## config.mk

```make
export PLATFORM = asap7
export DESIGN_NAME = nibble_fifo
export DESIGN_NICKNAME = d
export VERILOG_FILES = /design/src/rtl/nibble_pkg.sv /design/src/rtl/nibble_fifo_mem.sv /design/src/rtl/nibble_fifo.sv
export SDC_FILE = /design/constraint.sdc
export NUM_CORES = 1
export LEC_CHECK = 0
export ABC_CLOCK_PERIOD_IN_PS = 365
export BUFFER_PORTS_ARGS = -buffer_cell BUFx2_ASAP7_75t_R
export CORE_MARGIN = 1.2
export CORE_UTILIZATION = 37
export CORNER = BC
export DETAILED_ROUTE_END_ITERATION = 10
export GPL_ROUTABILITY_DRIVEN = 0
export SLEW_MARGIN = 20
export SYNTH_ARGS = -nofsm -noshare
export SYNTH_HDL_FRONTEND = slang
export SYNTH_HIERARCHICAL = 1
export SYNTH_MINIMUM_KEEP_SIZE = 0
export SYNTH_SLANG_ARGS = --single-unit
```

## constraint.sdc

```tcl
# times in ps, capacitances in fF
create_clock -name clk -period 365 [get_ports clk]
set_input_delay 73 -clock clk [delete_from_list [all_inputs] [get_ports clk]]
set_output_delay 73 -clock clk [all_outputs]
set_load 0.5 [all_outputs]
```

## src/rtl/nibble_pkg.sv

```systemverilog
// Shared definitions for the nibble datapath: default data width and nibble type.
package nibble_pkg;

  localparam int NIBBLE_W = 4;

  typedef logic [NIBBLE_W-1:0] nibble_t;

endpackage : nibble_pkg

```

## src/rtl/nibble_fifo_mem.sv

```systemverilog
// Storage array for nibble_fifo: one synchronous write port and one
// combinational read port. Contents are not reset; the FIFO never presents
// an entry that was not written since the last reset or clear.
module nibble_fifo_mem
  import nibble_pkg::*;
#(
  parameter int WIDTH = NIBBLE_W,
  parameter int DEPTH = 8,
  parameter int AW    = $clog2(DEPTH)
) (
  input  logic             clk,
  input  logic             we,
  input  logic [AW-1:0]    waddr,
  input  logic [WIDTH-1:0] wdata,
  input  logic [AW-1:0]    raddr,
  output logic [WIDTH-1:0] rdata
);

  logic [WIDTH-1:0] mem [DEPTH];

  // Write the addressed entry on an accepted push.
  always_ff @(posedge clk) begin
    if (we) begin
      mem[waddr] <= wdata;
    end
  end

  // Show-ahead read: the head entry is visible without a read strobe.
  always_comb begin
    rdata = mem[raddr];
  end

endmodule : nibble_fifo_mem

```

## src/rtl/nibble_fifo.sv

```systemverilog
// Show-ahead synchronous FIFO feeding the 4-bit buffer register stage.
// Occupancy lives in its own count register so full/empty never depend on
// pointer comparison; overflow/underflow are sticky until reset or clear.
module nibble_fifo
  import nibble_pkg::*;
#(
  parameter int WIDTH = NIBBLE_W,
  parameter int DEPTH = 8
) (
  input  logic                       clk,
  input  logic                       reset,
  input  logic                       clear,
  input  logic                       wr_en,
  input  logic [WIDTH-1:0]           wr_data,
  input  logic                       rd_en,
  output logic [WIDTH-1:0]           rd_data,
  output logic                       full,
  output logic                       empty,
  output logic [$clog2(DEPTH+1)-1:0] level,
  output logic                       overflow,
  output logic                       underflow
);

  localparam int AW = $clog2(DEPTH);
  localparam int LW = $clog2(DEPTH + 1);
  localparam logic [LW-1:0] DEPTH_L = LW'(DEPTH);

  logic [AW-1:0]    wr_ptr_q, wr_ptr_d;
  logic [AW-1:0]    rd_ptr_q, rd_ptr_d;
  logic [LW-1:0]    level_q, level_d;
  logic             overflow_q, overflow_d;
  logic             underflow_q, underflow_d;
  logic             push_ok, pop_ok;
  logic [WIDTH-1:0] mem_rdata;

  // Status is derived purely from the occupancy count.
  always_comb begin
    full      = (level_q == DEPTH_L);
    empty     = (level_q == '0);
    level     = level_q;
    overflow  = overflow_q;
    underflow = underflow_q;
    rd_data   = empty ? '0 : mem_rdata;
  end

  // Accept logic: a pop frees a slot in the same cycle, so a full FIFO can
  // still take a push when it is also being popped. A pop on empty is never
  // accepted, even if a push arrives in the same cycle.
  always_comb begin
    pop_ok  = rd_en && !empty;
    push_ok = wr_en && (!full || rd_en);
  end

  // Next-state for pointers, count and sticky flags; clear overrides traffic.
  always_comb begin
    wr_ptr_d    = wr_ptr_q;
    rd_ptr_d    = rd_ptr_q;
    level_d     = level_q;
    overflow_d  = overflow_q;
    underflow_d = underflow_q;
    if (clear) begin
      wr_ptr_d    = '0;
      rd_ptr_d    = '0;
      level_d     = '0;
      overflow_d  = 1'b0;
      underflow_d = 1'b0;
    end else begin
      if (push_ok) begin
        wr_ptr_d = wr_ptr_q + AW'(1);
      end
      if (pop_ok) begin
        rd_ptr_d = rd_ptr_q + AW'(1);
      end
      if (push_ok && !pop_ok) begin
        level_d = level_q + LW'(1);
      end else if (pop_ok && !push_ok) begin
        level_d = level_q - LW'(1);
      end
      if (wr_en && !push_ok) begin
        overflow_d = 1'b1;
      end
      if (rd_en && empty) begin
        underflow_d = 1'b1;
      end
    end
  end

  // State register with asynchronous reset.
  always_ff @(posedge clk or posedge reset) begin
    if (reset) begin
      wr_ptr_q    <= '0;
      rd_ptr_q    <= '0;
      level_q     <= '0;
      overflow_q  <= 1'b0;
      underflow_q <= 1'b0;
    end else begin
      wr_ptr_q    <= wr_ptr_d;
      rd_ptr_q    <= rd_ptr_d;
      level_q     <= level_d;
      overflow_q  <= overflow_d;
      underflow_q <= underflow_d;
    end
  end

  nibble_fifo_mem #(
    .WIDTH (WIDTH),
    .DEPTH (DEPTH),
    .AW    (AW)
  ) u_mem (
    .clk   (clk),
    .we    (push_ok && !clear),
    .waddr (wr_ptr_q),
    .wdata (wr_data),
    .raddr (rd_ptr_q),
    .rdata (mem_rdata)
  );

endmodule : nibble_fifo

```

Word level (Yosys, flattened, before mapping):

Memory sizes are Yosys's and may differ from the RTL's.
Index checks and enable logic that the tools add are counted.

* $add $sub $neg: 4
* multiply operators: 0
* div/mod/pow operators: 0
* order comparisons: 0
* equal/unequal tests: 1
* shift operators: 0
* muxes and demuxes: 14
* bitwise operators: 0
* reduce and logical (&&, ||, !) cells: 19

Operator list (number)
* two-way mux 4 bit: 4
* two-way mux 3 bit: 4
* nonzero test 2 bit: 4
* logical AND 1 bit: 7
* adder 3 x 1 -> 3 bit (second input constant): 2
* two-way mux 1 bit: 6
* logical NOT 1 bit: 5
* adder 4 x 1 -> 4 bit (second input constant): 1
* == test 4 bit (second input constant): 1
* logical NOT 4 bit: 1
* subtractor 4 x 1 -> 4 bit (second input constant): 1
* nonzero test 3 bit: 1
* logical OR 1 bit: 1

* register bits: 12
* latch bits: 0
* RAM bits: 32
* ROM bits: 0
* bits of input ports: 9
* output and inout port bits: 12
* logic and storage cells: 44
* memories: 1

Memory list
* u_mem.mem: depth 8, bits a word 4, rd ports 1, clocked after memory_dff 0, write ports 1, RTL line nibble_fifo_mem.sv:19 `logic [WIDTH-1:0] mem [DEPTH];`

Longest topological paths before layout:

Gate-level depths: netlist of the first run.

* word-level depth: 9
* gate-level depth with buffers: 9
* mapped depth without buffers: 7

Cells and area by module:

The synthesis of the first run kept the hierarchy.

By module, submodules not included
* nibble_fifo_mem: times used 1, cells each 175, area each 21.870 um^2, seq. area each 9.331 um^2
* nibble_fifo: times used 1, cells each 94, area each 12.291 um^2, seq. area each 4.549 um^2

Worst setup path before layout of the first run:

Ideal clock, no wire load.

* path type: input-to-reg
* start point: in wr_en
* end point: mem u_mem/mem[0][0] in the netlist's numbering
* setup time: 15.0 ps
* arrival time: 222.8 ps
* required time: 350.0 ps
* path slack: 127.1 ps
* cell stages on the path: 8
* buffers on the path: 2
* path through: BUFx2 -> OA31x2 -> AND2x2 -> INVx1 -> OR4x1 -> BUFx3 -> NAND2x1 -> OA21x2

* longest elaborated chain between the ends: 4

Ends and longest elaborated chain
* start: declaration: RTL line nibble_fifo.sv:13 `input logic wr_en,`
* logical AND 1 bit: RTL line nibble_fifo.sv:51 `push_ok = wr_en && (!full || rd_en);`
* logical AND 1 bit: RTL line nibble_fifo.sv:111 `.we (push_ok && !clear),`
* two-way mux 1 bit: RTL line nibble_fifo_mem.sv:23 `if (we) begin`
* two-way mux 1 bit (implied by the code): RTL line nibble_fifo_mem.sv:24 `mem[waddr] <= wdata;`
* end: declaration: RTL line nibble_fifo_mem.sv:19

Every way passes these cells.

Final worst setup path of the first run:

* start point: reg rd_ptr_q[0]
* end point: out rd_data[1]

* longest elaborated chain between the ends: 2

Ends and longest elaborated chain
* start: declaration: RTL line nibble_fifo.sv:29 `logic [AW-1:0] rd_ptr_q, rd_ptr_d;`
* start signal: assignment: RTL line nibble_fifo.sv:98 `rd_ptr_q <= rd_ptr_d;`
* memory (8 x 4 bit)
* named net mem_rdata[1]: RTL line nibble_fifo.sv:34 `logic [WIDTH-1:0] mem_rdata;`
* two-way mux 4 bit: RTL line nibble_fifo.sv:43 `rd_data = empty ? '0 : mem_rdata;`
* end: declaration: RTL line nibble_fifo.sv:16 `output logic [WIDTH-1:0] rd_data,`

The timed path passes the listed nets, and every way through them passes these cells.

==> results of run 1 <==
==> state kept, by name (all words and copies together) (netlist names) <==
name       count
u_mem/mem     32
level          4
rd_ptr_q       3
wr_ptr_q       3
overflow       1
underflow      1
==> per-stage QoR <==
| step | setup WS (ps) | cell area [um2] | hold WS, ps | std cells | total power [mW] |
|---|---|---|---|---|---|
| 2_1_floorplan | 127 | 34.6 | 44.1 | 280 | 0.573 |
| 3_3_place_gp | 107 | 36.7 | 44.8 | 355 | 0.615 |
| 3_5_place_dp | 104 | 36.7 | 45.1 | 355 | 0.616 |
| 4_1_cts | 54.0 | 37.7 | 41.2 | 363 | 0.740 |
| 5_1_grt | 45.2 | 37.7 | 42.3 | 363 | 0.762 |
| 6_report | 53.4 | 37.7 | 42.3 | 363 | 0.735 |
==> layout by cell type (no fill, tap or decap), drive strengths merged <==
master	instances
AO32	1
NAND2	35
AND2	14
NOR2	22
OR5	1
AO31	1
XNOR2	2
TIEHI	12
OR4	12
INV	39
NAND3	1
DFFHQN	32
DFFASRHQN	12
BUF	27
AND4	6
OR3	3
OA211	17
OA31	1
AO221	1
XOR2	1
AOI211	1
AND3	9
OA21	18
OR2	1
OAI21	2
AO21	21
AOI21	1
==> worst min path at each step <==
| stage | startpoint | to | slack (ps) |
|---|---|---|---|
| detailed placement | u_mem/mem[0][3] | u_mem/mem[0][3] | 45 |
| CTS | reset | level[0] | 41 |
| finish | reset | level[0] | 42 |
| global placement | u_mem/mem[0][2] | u_mem/mem[0][2] | 45 |
| global route | reset | level[0] | 42 |
| floorplan | u_mem/mem[0][0] | u_mem/mem[0][0] | 44 |
==> metal layers <==
| metal | global-route usage | up-vias |
|---|---|---|
| M1 | - | 924 |
| M2 | 0.123 | 1204 |
| M3 | 0.0947 | 79 |
| M4 | 0.0130 | 20 |
| M5 | 0.0192 | 0 |
| M6 | 0 | 0 |
| M7 | 0 | - |
==> cells in the mapped netlist (all sizes together) <==
master / count
BUF: 16
OR3: 3
NOR2: 22
DFFASRHQN: 12
OA211: 17
AO21: 21
TIEHI: 1
DFFHQN: 32
NAND3: 1
OR4: 12
NAND2: 35
XNOR2: 2
XOR2: 1
AO31: 1
INV: 37
AND4: 6
AO32: 1
AND3: 9
OA31: 1
AND2: 14
OAI21: 2
AOI21: 1
AO221: 1
OR2: 1
OR5: 1
OA21: 18
AOI211: 1
==> cell type report <==
type                    count  area share
repair buffers             21      0.0410
inverters                  37      0.0452
well taps                  70      0.0541
tie cells                  12      0.0139
flip-flops and latches     44       0.368
clock buffers               6      0.0213
multi-input cells         171       0.451
clock inverters             2     0.00503
==> cell families after synthesis <==
| kind of cell | after synthesis | share of synthesized area |
|---|---|---|
| simple gates | 104 | 0.282 |
| compound gates | 64 | 0.202 |
| buf+inv | 53 | 0.0939 |
| flops | 44 | 0.406 |
| xor+xnor | 3 | 0.0145 |
| other cells | 1 | 0.00128 |
==> power by group <==
part           switching (mW)  total, mW  internal [mW]
clock network          0.0673      0.127         0.0597
registers              0.0525      0.306          0.254
logic                   0.132      0.302          0.170
==> metrics.md, run 1 <==
| Metric | Value |
|---|---|
| Status | finished clean |
| CP endpoint kind | output pin |
| Post-Syn Area | 34.2 um2 |
| Max Freq | 3.21 GHz |
| Multi-input combinational cell area | 17.0 um2 |
| CP Capture Point | rd_data[1] |
| TritonCTS clock tree | done |
| Reg clk slew, reported paths | 32 ps |
| Fillers | 480 |
| CP Max Fanout | 33 |
| Final wirelength | 599 um |
| Congestion Overflow GR | 0 |
| Vias per inst | a little over 6 |
| M2 Routed Length | 273 um |
| Yosys cell types | 34 |
| Vias | about 2,200 |
| Req. time, crit path | 292 ps |
| Critical Path Slowest Stage Cell | DFFASRHQNx1 |
| Maximum clock insertion buffer count | 2 |
| Number of routed nets with antenna violations | 0 |
| Area delta synth->final | 10.4% |
| Crit path cell chain | INVx1 > BUFx3 > NAND2x1 > OA211x2 > OR4x1 > AND2x2 > BUFx2 |
| Io pins | 21 |
| Largest vdd supply drop | 3.24 mV |
| RR Endpoint | u_mem/mem[2][2] |
| Setup TNS Final | 0 ps |
| Worst hold path class | in -> async |
| PortBufs | 20 |
| CTS buffer count | 5 |
| Routed wl M3 | around 270 um |
| Final-report max-slew violation count | 0 |
| Synth top area share | 0.273 |
| Placeable Area | 90.3 um2 |
| Die Y | around 12 um |
| M4 WL post-DR | 31 um |
| Diode count | 0 |
| Origin of the worst setup path | rd_ptr_q[0] |
| Router iterations before antenna repair | 2 |
| Crit path kind | reg -> out |
| Die area | 144 um2 |
| Avg Cell Area, Syn | between 0.1 and 0.15 um2 |
| Root buf cell | BUFx2 |
| Vias in the first global route | 2,110 |
| Register-to-Register Path Depth | 7 |
| CTS sink cnt | 44 |
| PD cells | ~19,000 mW/mm2 |
| DRT iter0 DRCs | 46 |
| Worst-margin pin slew | 77.4 ps |
| Synth top area cells | DFFHQNx1 27%, DFFASRHQNx1 13%, NAND2x1 8.7% |
| Post-CTS setup buffers | 0 |
| R2r setup slk | 106 ps |
| Crit. path cell count | 7 |
| Setup violators final | 0 |
| All-layer global routing usage | 0.0511 |
| Layout cell share with drive strength beyond 1 | 0.300 |
| Final Cycle Share | 0.854 |
| Worst r2r src | level[0] |
| Leak pwr | 21.9 nW |
| Worst skew pair latency | 41 ps |
| RSZ-0062 raised after global routing | false |
| Final Util | 0.418 |
| # Max-Cap Violations | 0 |
| Initial core utilization | 0.378 |
| Worst path bufs/invs | 3 |
| Post-synthesis instance total | 269 |
| Largest stage delay, worst path | ~51 ps |
| Drt drc | 0 |
| Arrival @ worst endpoint | 239 ps |
| Routed len/inst | 1.65 um |
| FP Rows | 35 |
| Sequential area share after synthesis | 0.406 |
| Delay-heaviest family, CP | buffers and inverters |
| Die W | approximately 12 um |
| Critical Path Start Type | flip-flop |
| Top layer in use | M5 |
| Largest net degree at the start of global routing | 34 |
| CTS H-tree lvls | 2 |
| Resize count post-CTS | 0 |
| Layout Nets | 301 |
| Leading area contributor after synthesis | DFFHQNx1 |
| Period minus WS final | 312 ps |
| Rel. slew slack | 0.758 |
| YS warnings | 33 |
| Clock Skew | 4.43 ps |
| CTS Hold Bufs | 0 |
| FF/Latch Area | 13.9 um2 |
| FF+latch count, synth | 44 |
| HPWL Detailed | approximately 430 um |
| Fin. Hold Viols | 0 |
| First-pass GRT wire length | between 900 and 1000 um |
(Power assumes the default switching activity.)
==> inputs of run 2 (changes only) <==
--- a/config.mk
+++ b/config.mk
@@ -5,7 +5,7 @@
 export SDC_FILE = /design/constraint.sdc
 export NUM_CORES = 1
 export LEC_CHECK = 0
-export ABC_CLOCK_PERIOD_IN_PS = 365
+export ABC_CLOCK_PERIOD_IN_PS = 310
 export BUFFER_PORTS_ARGS = -buffer_cell BUFx2_ASAP7_75t_R
 export CORE_MARGIN = 1.2
 export CORE_UTILIZATION = 37
==> constraint.sdc (replaced) <==
# times in ps, capacitances in fF
create_clock -name clk -period 310 [get_ports clk]
set_input_delay 62 -clock clk [delete_from_list [all_inputs] [get_ports clk]]
set_output_delay 62 -clock clk [all_outputs]
set_load 0.5 [all_outputs]
==> run 2 against run 1 <==
Net effect:
- sequential power increased by 13%
- critical path depth did not move
- global-route usage is 0.064 points lower
- utilization fell by 0.19 points
- final cell count rose by 0.55%
- setup slack got worse by 31 ps
- hold slack worse by 11 ps
- first-iteration DRC count rose by 33%
- flip-flop and latch count unchanged
- design area is 0.46% lower
- critical path type unchanged
==> metrics.md, run 2 (same netlist as run 1, synthesis figures left out) <==
| Metric | Value |
|---|---|
| Largest vdd supply drop | 4.01 mV |
| Die area | 144 um2 |
| Placeable Area | around 90 um2 |
| First-pass GRT wire length | slightly below 1000 um |
| Vias per inst | 6.18 |
| Fin. Hold Viols | 0 |
| Drt drc | 0 |
| Worst path bufs/invs | 3 |
| CTS sink cnt | between 40 and 50 |
| Root buf cell | BUFx2 |
| Number of routed nets with antenna violations | 0 |
| Io pins | 21 |
| RSZ-0062 raised after global routing | false |
| FP Rows | 35 |
| Critical Path Slowest Stage Cell | DFFASRHQNx1 |
| Delay-heaviest family, CP | buffers and inverters |
| PD cells | between 20,000 and 25,000 mW/mm2 |
| CTS H-tree lvls | 2 |
| Largest stage delay, worst path | 50 ps |
| Resize count post-CTS | 0 |
| Layout cell share with drive strength beyond 1 | 0.305 |
| Period minus WS final | 288 ps |
| Dpl ws | 67.8 ps |
| # Max-Cap Violations | 0 |
| Routed len/inst | 1.59 um |
| Req. time, crit path | 248 ps |
| Final wirelength | 581 um |
| Initial core utilization | 0.378 |
| Layout Nets | about 300 |
| Final-report max-slew violation count | 0 |
| Worst-margin pin slew | 73.0 ps |
| Top reg by flops | u_mem/mem |
| Setup ws final | 21.9 ps |
| Final Util | 0.416 |
| Diode count | 0 |
| Post-route insts no fill | 365 |
| CTS buffer count | 5 |
| TritonCTS clock tree | done |
| Post-CTS setup buffers | 0 |
| Critical Path Start Type | flip-flop |
| HPWL Detailed | 436 um |
| RR Endpoint | u_mem/mem[4][3] |
| Reg clk slew, reported paths | 29 ps |
| Congestion Overflow GR | 0 |
| Rel. slew slack | 0.772 |
| CP endpoint kind | output pin |
| Status | finished clean |
| Worst skew pair latency | 40 ps |
| Setup TNS Final | 0 ps |
| Vias in the first global route | approximately 2,100 |
| Switch Pwr | 0.289 mW |
| Worst hold path class | in -> async |
| Internal power | 0.534 mW |
| Setup violators final | 0 |
| Clock Skew | 4.09 ps |
| Commonest non-fill, non-tap cells in the layout | 34 x INVx1, 34 x NAND2x1, 32 x DFFHQNx1, 26 x BUFx2, 22 x NOR2x1 |
| All-layer global routing usage | 0.0505 |
| Crit path kind | reg -> out |
| Clock network fraction of total power | 0.122 |
| R2r setup slk | 70 ps |
| Max Freq | about 3.5 GHz |
| Final Cycle Share | 0.929 |
| Cell count after placement | roughly 360 |
| CP Max Fanout | 32 |
| Area delta synth->final | 9.90% |
| Sequential power share | 0.422 |
| Vias | roughly 2,300 |
| Maximum clock insertion buffer count | 2 |
| DRT iter0 DRCs | 61 |
| Arrival @ worst endpoint | 226 ps |
| Worst Hold Slack | 31.0 ps |
| Register-to-Register Path Depth | 7 |
| PortBufs | 20 |
| Die W | between 10 and 15 um |
| Router iterations before antenna repair | 2 |
| Largest net degree at the start of global routing | 33 |
| Worst r2r src | level[2] |
| Number of flip-flops in the largest register | 32 |
| Combinational fraction of design power | 0.456 |
| CTS Hold Bufs | 0 |
| Leak pwr | 21.7 nW |
| Crit path cell chain | INVx1 > BUFx6f > NAND2x1 > OA211x2 > OR4x1 > AND2x2 > BUFx2 |
| Die Y | 12.0 um |
| Switching Fraction | 0.351 |
## run 2: power by group through the flow
stage	Clock [mW]	Sequential (mW)	Combinational, mW
6_report	0.101	0.347	0.375
3_3_place_gp	0	0.357	0.376
3_5_place_dp	0	0.355	0.377
4_1_cts	0.102	0.347	0.378
5_1_grt	0.108	0.351	0.396
2_1_floorplan	0	0.350	0.325
## run 2: cell type report
class                           count  area (um2)
Clock buffer                        6       0.437
Clock inverter                      2       0.146
Fill cell                         484        52.8
Inverter                           37        1.71
Multi-Input combinational cell    171        17.0
Sequential cell                    44        13.9
Tap cell                           70        2.04
Tie cell                           12       0.525
Timing Repair Buffer               23        1.78
## run 2: through the flow
stage	total power, mW	instance area [um2]
after floorplan	0.675	34.6
after CTS	0.828	37.5
after global placement	0.733	37.0
after detailed placement	0.732	37.0
after global routing	0.855	37.5
final	0.823	37.5
## run 2: worst reg2reg max path: cells and delay by family (launching register included)
| kind | cells | stage delay (ps) |
|---|---|---|
| AOI/OAI and AO/OA | 2 | 47 |
| buffers and inverters | 1 | 13 |
| DFF | 1 | 60 |
| and+or+nand+nor | 4 | 115 |
## run 2: how the worst max path moves through the flow
stage,startpoint,end,slack (ps),cells after the start
floorplan,wr_en,u_mem/mem[0][0],83,8
global placement,rd_en,u_mem/mem[0][2],69,7
detailed placement,rd_en,u_mem/mem[4][3],68,7
CTS,rd_ptr_q[0],rd_data[3],21,7
global route,rd_ptr_q[0],rd_data[3],12,7
finish,rd_ptr_q[0],rd_data[3],22,7
## run 2: layer usage
layer | up-vias | routed length (um) | track usage
M2 | 1233 | 266 | 0.125
M3 | 73 | 267 | 0.0932
M5 | 0 | 22 | 0.0178
M1 | 929 | - | -
M4 | 21 | 25 | 0.0103
M6 | 0 | 0 | 0
M7 | - | 0 | 0
